File: src/rtl/hub75_pkg.sv
// hub75_pkg: shared types and sizing helper for the HUB75 panel receiver
package hub75_pkg;
  typedef logic [2:0] rgb_t;
  typedef enum logic {DARK, LIT} lit_state_t;
  function automatic int cnt_w_for(input int length);
    return $clog2(length + 2);
  endfunction
endpackage

File: src/rtl/hub75_shift_chain.sv
// hub75_shift_chain: serial rgb shift chain with latched display register
module hub75_shift_chain
  import hub75_pkg::*;
#(
  parameter int length = 5
) (
  input  logic                  clk,
  input  logic                  reset_b,
  input  logic                  sclk_rise,
  input  rgb_t                  din,
  input  logic                  latch_rise,
  output logic [3*length-1:0]   disp
);
  logic [3*length-1:0] chain, chain_nx;
  always_comb chain_nx = sclk_rise ? {chain[3*length-4:0], din} : chain;
  always_ff @(posedge clk)
    if (!reset_b) begin
      chain <= '0;
      disp  <= '0;
    end else begin
      chain <= chain_nx;
      if (latch_rise) disp <= chain_nx;
    end
endmodule

File: src/rtl/hub75_panel_rx.sv
// hub75_panel_rx: decodes HUB75 scanner signals into lit rows, pixel words and lit time
module hub75_panel_rx
  import hub75_pkg::*;
#(
  parameter int length   = 5,
  parameter int scan_bit = 2,
  parameter int cnt_w    = 16
) (
  input  logic                clk,
  input  logic                reset_b,
  input  logic [2:0]          rgb1,
  input  logic [2:0]          rgb2,
  input  logic                sclk,
  input  logic                latch,
  input  logic                oe_b,
  input  logic [scan_bit-1:0] select,
  output logic                lit_valid,
  output logic [scan_bit-1:0] lit_row,
  output logic [3*length-1:0] lit_data1,
  output logic [3*length-1:0] lit_data2,
  output logic [cnt_w-1:0]    lit_cycles,
  output logic                err_count,
  output logic                err_select
);
  localparam int sc_w = cnt_w_for(length);
  localparam logic [sc_w-1:0] sc_max = sc_w'(length + 1);
  localparam logic [sc_w-1:0] sc_len = sc_w'(length);
  rgb_t                rgb1_s, rgb2_s;
  logic                sclk_s, latch_s, oe_b_s, sclk_p, latch_p;
  logic                sclk_rise, latch_rise;
  logic [scan_bit-1:0] select_s, row_q;
  logic [sc_w-1:0]     shift_cnt, cnt_nx;
  logic [cnt_w-1:0]    cyc;
  lit_state_t          state, state_nx;
  always_ff @(posedge clk)
    if (!reset_b) begin
      rgb1_s   <= '0;
      rgb2_s   <= '0;
      sclk_s   <= 1'b0;
      latch_s  <= 1'b0;
      oe_b_s   <= 1'b1;
      select_s <= '0;
      sclk_p   <= 1'b0;
      latch_p  <= 1'b0;
    end else begin
      rgb1_s   <= rgb1;
      rgb2_s   <= rgb2;
      sclk_s   <= sclk;
      latch_s  <= latch;
      oe_b_s   <= oe_b;
      select_s <= select;
      sclk_p   <= sclk_s;
      latch_p  <= latch_s;
    end
  always_comb begin
    sclk_rise  = sclk_s & ~sclk_p;
    latch_rise = latch_s & ~latch_p;
    cnt_nx     = (sclk_rise && shift_cnt != sc_max) ? shift_cnt + 1'b1 : shift_cnt;
    state_nx   = oe_b_s ? DARK : LIT;
  end
  always_ff @(posedge clk)
    if (!reset_b) begin
      state      <= DARK;
      shift_cnt  <= '0;
      row_q      <= '0;
      cyc        <= '0;
      lit_valid  <= 1'b0;
      lit_row    <= '0;
      lit_cycles <= '0;
      err_count  <= 1'b0;
      err_select <= 1'b0;
    end else begin
      state     <= state_nx;
      lit_valid <= 1'b0;
      shift_cnt <= latch_rise ? '0 : cnt_nx;
      if (latch_rise && cnt_nx != sc_len) err_count <= 1'b1;
      if (state == DARK && !oe_b_s) begin
        row_q <= select_s;
        cyc   <= cnt_w'(1);
      end
      if (state == LIT && oe_b_s) begin
        lit_valid  <= 1'b1;
        lit_row    <= row_q;
        lit_cycles <= cyc;
      end
      if (state == LIT && !oe_b_s) begin
        cyc <= cyc + cnt_w'(cyc != '1);
        if (select_s != row_q) err_select <= 1'b1;
      end
    end
  hub75_shift_chain #(.length(length)) u_chain1 (
    .clk(clk), .reset_b(reset_b), .sclk_rise(sclk_rise), .din(rgb1_s),
    .latch_rise(latch_rise), .disp(lit_data1)
  );
  hub75_shift_chain #(.length(length)) u_chain2 (
    .clk(clk), .reset_b(reset_b), .sclk_rise(sclk_rise), .din(rgb2_s),
    .latch_rise(latch_rise), .disp(lit_data2)
  );
endmodule

File: config.mk
export PLATFORM = ihp-sg13g2
export DESIGN_NAME = hub75_panel_rx
export DESIGN_NICKNAME = d
export VERILOG_FILES = /design/src/rtl/hub75_pkg.sv /design/src/rtl/hub75_shift_chain.sv /design/src/rtl/hub75_panel_rx.sv
export SDC_FILE = /design/constraint.sdc
export NUM_CORES = 1
export LEC_CHECK = 0
export BUFFER_PORTS_ARGS = -buffer_cell sg13g2_buf_2
export CORE_UTILIZATION = 50
export DETAILED_ROUTE_END_ITERATION = 7
export GPL_TIMING_DRIVEN = 1
export PLACE_DENSITY = 0.76
export RECOVER_POWER = 25
export SYNTH_ARGS = -nofsm -noshare
export SYNTH_HDL_FRONTEND = slang
export SYNTH_SLANG_ARGS = --single-unit
export TNS_END_PERCENT = 5
File: constraint.sdc
create_clock -name clk -period 1.4 [get_ports clk]
set_clock_uncertainty 0.2 [all_clocks]
set_input_delay 0.07 -clock clk [delete_from_list [all_inputs] [get_ports clk]]
set_output_delay 0.07 -clock clk [all_outputs]
set_load 0.01 [all_outputs]
## After elaboration in Yosys (flattened, before gate mapping)

Index checks and enable logic that the tools add are counted.

- Add/subtract/negate cells: 2
- Multipliers: 0
- Div/mod/pow operators: 0
- Magnitude comparators: 0
- Equal/unequal tests: 4
- Shift-type cells: 0
- Multiplexer cells: 7
- Bitwise operators: 6
- Reductions and logical operators: 9

Operator list:

| kind | count |
|---|---|
| 16-bit 2-to-1 mux | 2 |
| 15-bit 2-to-1 mux | 2 |
| 16-bit by 1-bit adder with 16-bit output | 1 |
| 16-bit != test, second input constant | 1 |
| 3-bit != test, second input constant | 2 |
| 1-bit logical AND | 5 |
| 1-bit inverter | 4 |
| 3-bit by 1-bit adder with 3-bit output, second input constant | 1 |
| 3-bit 2-to-1 mux | 1 |
| 1-bit bitwise AND | 2 |
| 1-bit 2-to-1 mux | 2 |
| 2-bit != test | 1 |
| 2-bit AND reduction | 1 |
| 2-bit nonzero test | 1 |
| 2-bit OR reduction | 1 |
| 1-bit logical NOT | 1 |

- Flip-flop bits (word level): 116
- Latch bits: 0
- Bits in writable memories: 0
- Bits in read-only memories: 0
- Input bits: 13
- Output and inout port bits: 51
- Logic and storage cells: 49
- Memories kept: 0

## Depth between registers and ports, before layout

Gate-level depths: netlist of the first run.

- Depth in word-level cells: 6
- Depth in mapped cells: 7
- Gate-level depth less buffers: 5

## By module

Synthesis of the first run repeated with hierarchy kept, for this count alone.

- Cell total of the unflattened synthesis: 494
- Area total of the unflattened synthesis: 9,413.0 um^2

By module, submodules not included:

| module | times used | cells an instance | area each (um^2) | sequential area each (um^2) |
|---|---|---|---|---|
| hub75_shift_chain | 2 | 114 | 2,389.6 | 1,469.7 |
| hub75_panel_rx | 1 | 266 | 4,633.9 | 2,743.4 |

## Worst setup path after synthesis of the first run

No wires, ideal clock.

- Kind: register -> register
- Start point: register cyc[6]
- End point: register cyc[2]
- Setup time: 0.124 ns
- Arrival: 1.059 ns
- Data required time: 1.076 ns
- Setup slack: 0.016 ns
- Cell stages (with the launch flop): 7
- Path buffers: 1
- Period minus slack after synthesis: 1.384 ns
- Path through: dfrbpq_1 -> nand4_1 -> or4_1 -> buf_4 -> nand3_1 -> mux2_2 -> a21oi_2

- Cells in the longest elaborated chain, start to end: 3

Ends and longest elaborated chain:

| element | RTL line | RTL |
|---|---|---|
| from (decl) | hub75_panel_rx.sv:33 | `logic [cnt_w-1:0] cyc;` |
| from (signal assigned) | hub75_panel_rx.sv:79 | `cyc <= cnt_w'(1);` |
| from (signal assigned) | hub75_panel_rx.sv:87 | `cyc <= cyc + cnt_w'(cyc != '1);` |
| 16-bit != test | hub75_panel_rx.sv:87 |  |
| 16-bit by 1-bit adder with 16-bit output | hub75_panel_rx.sv:87 |  |
| 16-bit 2-to-1 mux | hub75_panel_rx.sv:86 | `if (state == LIT && !oe_b_s) begin` |

Every way passes these cells.
A chain may end at the register's enable or synchronous reset.

## Worst setup path after layout of the first run

- Start point: register cyc[15]
- End point: register cyc[5]

The elaborated chain is that of the path after synthesis.

==> impl_results.md, run 1 <==
* Fraction of the yosys area taken by sequential cells at between 60% and 70%
* Max FO, Critical Path at 8
* Cell type group with the largest total delay on the critical path: simple AND/OR/NAND/NOR gates
* Number of standard cells after synthesis at ~500
* Setup slack, reg-to-reg at a little under 0.04 ns
* PD cells at roughly 630 nW/um^2
* Count of warnings emitted by yosys at 1
* Buffers & Inverters on Critical Path at 2
* First-pass DRT Iterations at 4
* Outcome: finished with violations
* First-pass GRT wire length at 27.4 mm
* Length of routed Metal4 wiring at around 520 um
* Register bit count reported by yosys at 116
* Clock sinks at about 120
* Slowest stage cell, crit path: or4_1
* Total routed wirelength at 16.8 mm
* Area delta synth->final at 32.9%
* Sequential group share of total power at between 60% and 70%
* Clock latency of the later-clocked register in the worst-skew pair at approximately 0.42 ns
* GR Overflow Total at 0
* Final critical delay including setup and external delays at between 1 and 1.5 ns
* Leak at around 420 nW
* Detailed router's first-iteration violation count at ~270
* Actual slew at the worst max-slew pin at between 0.2 and 0.25 ns
* Fill cells at 842
* Total via count in the routed design at between 4000 and 5000
* Failing checks: fanout limit
* Effective utilization at floorplan at 51.7%
* Standard-cell rows at 35
* Number of nets in the final layout at ~800
* Most frequently used flop master after synthesis: dfrbpq_1
* Syn Area/Cell at 18.4 um^2
* Final period utilization at 97.2%
* Via count of the first global-routing pass at 4395
* Number of buffers created by CTS at 49
* Total I/O pin count at 64
* Multi-input gate area at between 2000 and 3000 um^2
* Total negative setup slack at 0 ns
* Die Footprint at between 20000 and 30000 um^2
* Count of buffers inserted at the top-level ports at 63
* Max Cap Violations at 0
* Element type at the critical path end: flip-flop
* RSZ-0062 raised after global routing: yes
* Global-route usage over all layers at under 10%
* CTS max path bufs at 3
* WL Metal3 at between 6 and 7 mm
* Count of H-tree levels built during CTS at 5
* DP HPWL at 12.1 mm
* Tapcells at 0
* Signal arrival time at the worst endpoint at around 1.5 ns
* Die Span Y at roughly 170 um
* Register clock-pin slew on the reported worst setup and hold paths at 0.04 ns
* WP data required at roughly 1.5 ns
* Post-detailed-route DRC marker count at 0
* Biggest cell delay along the critical path at 0.22 ns
* Pins over their fanout limit at 1
* Part of the total power dissipated in combinational logic at 4.5%
* Sw Pwr at between 1 and 1.5 mW
* Maximum vdd ir drop at around 12 mV
* Cell Count Post-Placement at between 700 and 800
* TritonCTS clock tree: built
* Number of antenna violations at the first check in global routing at 0
* Area used by sequential logic in the layout at between 5000 and 6000 um^2
* Total routed wire length on the Metal2 layer at 9.50 mm
* Fraction of layout cells with a size suffix above 1 at 11.9%
* Peak Freq at 735 MHz
* Top cell by count, worst path: a21oi_1
* Total Power Consumption at a little under 8 mW
* Non-filler instance count after layout at around 810
* Kind of start point of the critical path: flip-flop
* Width of the chip at 171 um
* Detailed-route wire length per cell at 20.8 um
* Final Max Tran Viols at 0
* Routed Antenna Nets at 0
* Global placement routability congestion at slightly above 0.5
* Post-synthesis cell type count at 28
* Number of setup violations in the final report at 0
* Pin count of the biggest net entering global routing at 17
* WS Path Type: reg -> reg
* Switching part of the total power at between 10% and 20%
* CP cell instances: nand4_1 -> buf_1 -> or4_1 -> buf_4 -> a21oi_1 -> o21ai_1 -> a21oi_1
* Worst hold path class: reg -> reg
* Vias per std cell at 5.14
* Final Hold Violating Endpoints at 0
* ANT cells at 0
* Max transition margin at between 90% and 100%
* Clock Tree Root: buf_4
* Core Area at 17900 um^2
* Mapped Area at 9260 um^2
* Clock group share of total power at between 30 and 40%
* Power Internal at between 6 and 7 mW
-- final cells by class --
class,count,area share (%)
multi-input cells,279,23.2
tie cells,116,6.84
clock inverters,12,0.531
inverters,70,3.10
repair buffers,167,13.0
flip-flops and latches,116,46.3
clock buffers,49,6.96
-- sequential cells by signal, indices dropped and copies added (netlist names), 2 cells and up --
name	flops
u_chain1.disp	15
lit_cycles	16
u_chain2.chain	15
select_s	2
rgb1_s	3
cyc	16
rgb2_s	3
lit_row	2
u_chain1.chain	15
u_chain2.disp	15
shift_cnt	3
row_q	2
-- timing repair --
| action | in CTS | in global routing |
|---|---|---|
| resized for setup | 1 | 12 |
| endpoints found under the hold margin | 86 | 0 |
| setup buffers | 0 | 6 |
| endpoints found under the setup margin | 2 | 14 |
| hold buffers | 34 | 0 |
| pin swaps | 0 | 14 |
-- worst paths after layout --
path / start / endpoint / depth (start not counted)
worst max-delay path: cyc[15] / cyc[5] / 7
worst max register to register: cyc[15] / cyc[5] / 7
worst min-delay path: latch_s / latch_p / 1
worst min register to register: latch_s / latch_p / 1
-- cells in the final DEF, fill, tap and decap left out, drive strengths merged --
cell	n
o21ai	15
dlygate4sd3	34
and3	5
or2	1
inv	82
nand4	8
nor2	18
or4	2
and4	2
xor2	4
mux2	33
a21oi	41
nand2	61
nor3	4
a22oi	31
nand2b	5
xnor2	2
nand3	28
buf	182
a221oi	1
tiehi	116
and2	14
nor2b	4
dfrbpq	116
-- through the flow --
stage / worst slack, ns / util [%] / instance area (um^2) / hold slack, ns
finish: 0.0386 / 68.7 / 12300 / 0.0804
detailed placement: 0.0245 / 60.4 / 10800 / 0.0273
global route: -0.0156 / 68.7 / 12300 / 0.0970
floorplan: 0.0161 / - / 10100 / -0.0387
CTS: 0.00734 / 68.6 / 12300 / 0.0838
global placement: 0.0825 / 60.4 / 10800 / 0.0269
-- power by group through the flow --
stage	Combinational, mW	Clock [mW]	Sequential [mW]
finish	0.343	2.73	4.61
global route	0.384	2.96	4.61
CTS	0.346	2.77	4.61
detailed placement	0.288	0	4.66
global placement	0.282	0	4.66
floorplan	0.175	0	4.66
-- metal layers --
metal / vias to the layer above / part of all wire (%) / global-route usage (%)
Metal1: 2248 / - / -
Metal2: 1797 / 57 / 21.6
Metal3: 115 / 40 / 11.5
Metal4: 0 / 3.1 / 0.311
Metal5: - / 0 / 0
-- cells in the mapped netlist (8+ instances only) --
cell / instances / share of area [%]
inv_1: 70 / 4.1
and2_1: 14 / 1.4
nand3_1: 28 / 2.7
mux2_1: 32 / 6.3
dfrbpq_1: 116 / 61
buf_1: 24 / 1.9
buf_2: 8 / 0.78
a21oi_1: 40 / 3.9
nand2_1: 61 / 4.8
a22oi_1: 31 / 3.6
nand4_1: 8 / 0.94
nor2_1: 16 / 1.3
o21ai_1: 15 / 1.5
-- cell families after synthesis --
| kind of cell | count (synthesis) | synth area share (%) |
|---|---|---|
| and+or+nand+nor | 152 | 14.0 |
| DFF | 116 | 61.4 |
| buffers and inverters | 108 | 7.72 |
| AOI/OAI and AO/OA | 88 | 9.34 |
| muxes | 33 | 6.49 |
| xor gates and xnor gates | 6 | 0.941 |
| other | 1 | 0.0784 |
Note: power is estimated with default switching activity, not from simulation.
==> run 2: changes to the inputs <==
- GPL_TIMING_DRIVEN: 1 -> 0
==> impl_results.md, run 2 (synthesized netlist as in run 1, its figures left out) <==
* Final Max Tran Viols at 0
* Highest-count cells in the layout ignoring fill and taps: tiehi, buf_1, dfrbpq_1, inv_1, nand2_1
* CP cell instances: buf_16 -> and4_1 -> buf_8 -> and2_2 -> and4_1 -> mux2_1 -> nor2b_1
* Final Hold Violating Endpoints at 0
* Clock sinks at 116
* Hold Path Cell Cnt at 1
* Maximum vdd ir drop at about 11 mV
* Fill cells at around 840
* Total routed wirelength at roughly 18 mm
* WS Path Type: reg -> reg
* Vias per std cell at 5.20
* First-pass GRT wire length at about 29 mm
* Die Footprint at 29300 um^2
* Buffers & Inverters on Critical Path at 2
* Most common library cell in the layout ignoring fill and taps: tiehi
* Final hold slack at around 0.083 ns
* Worst Hold Endpoint: sclk_p
* Setup slack, reg-to-reg at around 0.010 ns
* Detailed-route wire length per cell at 22.0 um
* Cell Count Post-Placement at 711
* Total via count in the routed design at 4286
* DP HPWL at about 13 mm
* ANT cells at 0
* Pins over their fanout limit at 1
* Count of buffers inserted at the top-level ports at slightly above 60
* R2r startpoint: cyc[1]
* Area delta synth->final at 35.2%
* Width of the chip at around 170 um
* Final critical delay including setup and external delays at 1.39 ns
* Outcome: finished with violations
* Biggest cell delay along the critical path at ~0.21 ns
* Final period utilization at 99.3%
* Clock latency of the later-clocked register in the worst-skew pair at approximately 0.43 ns
* Total I/O pin count at 64
* Failing checks: fanout limit
* PD cells at ~620 nW/um^2
* CTS max path bufs at 3
* Leak at ~410 nW
* Fraction of layout cells with a size suffix above 1 at roughly 15%
* Total Power Consumption at slightly below 8 mW
* Global-route usage over all layers at 8.51%
* Peak Freq at a little over 700 MHz
* Global placement routability congestion at about 0.5
* Kind of start point of the critical path: flip-flop
* Cell type group with the largest total delay on the critical path: simple AND/OR/NAND/NOR gates
* Clock Tree Root: buf_4
* Detailed router's first-iteration violation count at between 300 and 400
* WP data required at about 1.5 ns
* Element type at the critical path end: flip-flop
* GR Overflow Total at 0
* Worst hold path startpoint: sclk_s
* Actual slew at the worst max-slew pin at 0.214 ns
* Max FO, Critical Path at 8
* Crit Reg-Reg Endpoint: cyc[14]
* Effective utilization at floorplan at 51.7%
* Register clock-pin slew on the reported worst setup and hold paths at 0.04 ns
* RSZ-0062 raised after global routing: yes
* Standard-cell rows at 35
* Number of buffers created by CTS at 49
* Count of H-tree levels built during CTS at 5
* Non-filler instance count after layout at about 820
* Max transition margin at 91.5%
* Pin count of the biggest net entering global routing at 17
* Top cell by count, worst path: and4_1
* Number of antenna violations at the first check in global routing at 0
* Signal arrival time at the worst endpoint at ~1.5 ns
* Max Cap Violations at 0
* Biggest registers after layout: cyc (16), lit_cycles (16)
* Post-detailed-route DRC marker count at 0
* Via count of the first global-routing pass at 4394
* Die Span Y at roughly 170 um
* Number of nets in the final layout at 827
* Core Area at between 15000 and 20000 um^2
* Worst hold path class: reg -> reg
* First-pass DRT Iterations at 4
* Routed Antenna Nets at 0
* TritonCTS clock tree: built
* Logic depth of the worst register-to-register path at 7
* Slowest stage cell, crit path: dfrbpq_2
* Number of setup violations in the final report at 0
* Tapcells at 0
[run 2: cell types whose count changed in the layout (fill, tap and decap cells not counted), sizes merged]
cell,before,now
buf,182,206
dlygate4sd3,34,25
[run 2: repair_timing]
| action | 4_1_cts | 5_1_grt |
|---|---|---|
| resized for setup | 30 | 23 |
| setup endpoints to repair | 52 | 59 |
| hold buffers | 25 | 0 |
| pin swaps | 8 | 13 |
| setup buffers | 7 | 27 |
| hold endpoints to repair | 28 | 0 |
[run 2: cell type report]
class / count / area, um^2 / area share (%)
Sequential cell: 116 / 5710 / 45.6
Multi-Input combinational cell: 279 / 2870 / 22.9
Timing Repair Buffer: 149 / 1480 / 11.8
Clock buffer: 49 / 856 / 6.84
Tie cell: 116 / 842 / 6.73
Inverter: 70 / 381 / 3.04
Buffer: 33 / 318 / 2.54
Clock inverter: 12 / 65.3 / 0.522
[run 2: through the flow]
| step | setup WS [ns] | utilization [%] | instance area (um^2) | setup TNS [ns] |
|---|---|---|---|---|
| after detailed placement | -0.266 | 60.7 | 10900 | -3.76 |
| after global routing | -0.0520 | 69.9 | 12500 | -0.158 |
| after global placement | -0.0758 | 59.5 | 10700 | -0.0758 |
| after CTS | -0.0327 | 69.0 | 12400 | -0.0919 |
| final | 0.0105 | 69.9 | 12500 | 0 |
| after floorplan | 0.0161 | - | 10100 | 0 |
[run 2: worst max-delay path by stage]
stage                     endpoint    start  cells after the start
after floorplan             cyc[2]   cyc[6]                      6
after global placement      cyc[2]   cyc[5]                      6
after detailed placement    cyc[2]   cyc[5]                      7
after CTS                  cyc[10]   cyc[1]                      7
after global routing        cyc[2]  cyc[13]                      7
final                      cyc[14]   cyc[1]                      7
[run 2: per-layer routing]
| layer | up-vias | global-route usage [%] | share of wire [%] | wire, um |
|---|---|---|---|---|
| Metal2 | 1869 | 22.7 | 55 | 10000 |
| Metal1 | 2268 | - | - | - |
| Metal5 | - | 0 | 0.039 | 7 |
| Metal4 | 2 | 0.234 | 4.6 | 835 |
| Metal3 | 147 | 12.2 | 40 | 7250 |
[run 2: power by group]
| group | internal [mW] | total (mW) | switching, mW |
|---|---|---|---|
| registers | 4.58 | 4.61 | 0.0293 |
| clock network | 1.72 | 2.73 | 1.02 |
| logic | 0.158 | 0.360 | 0.202 |
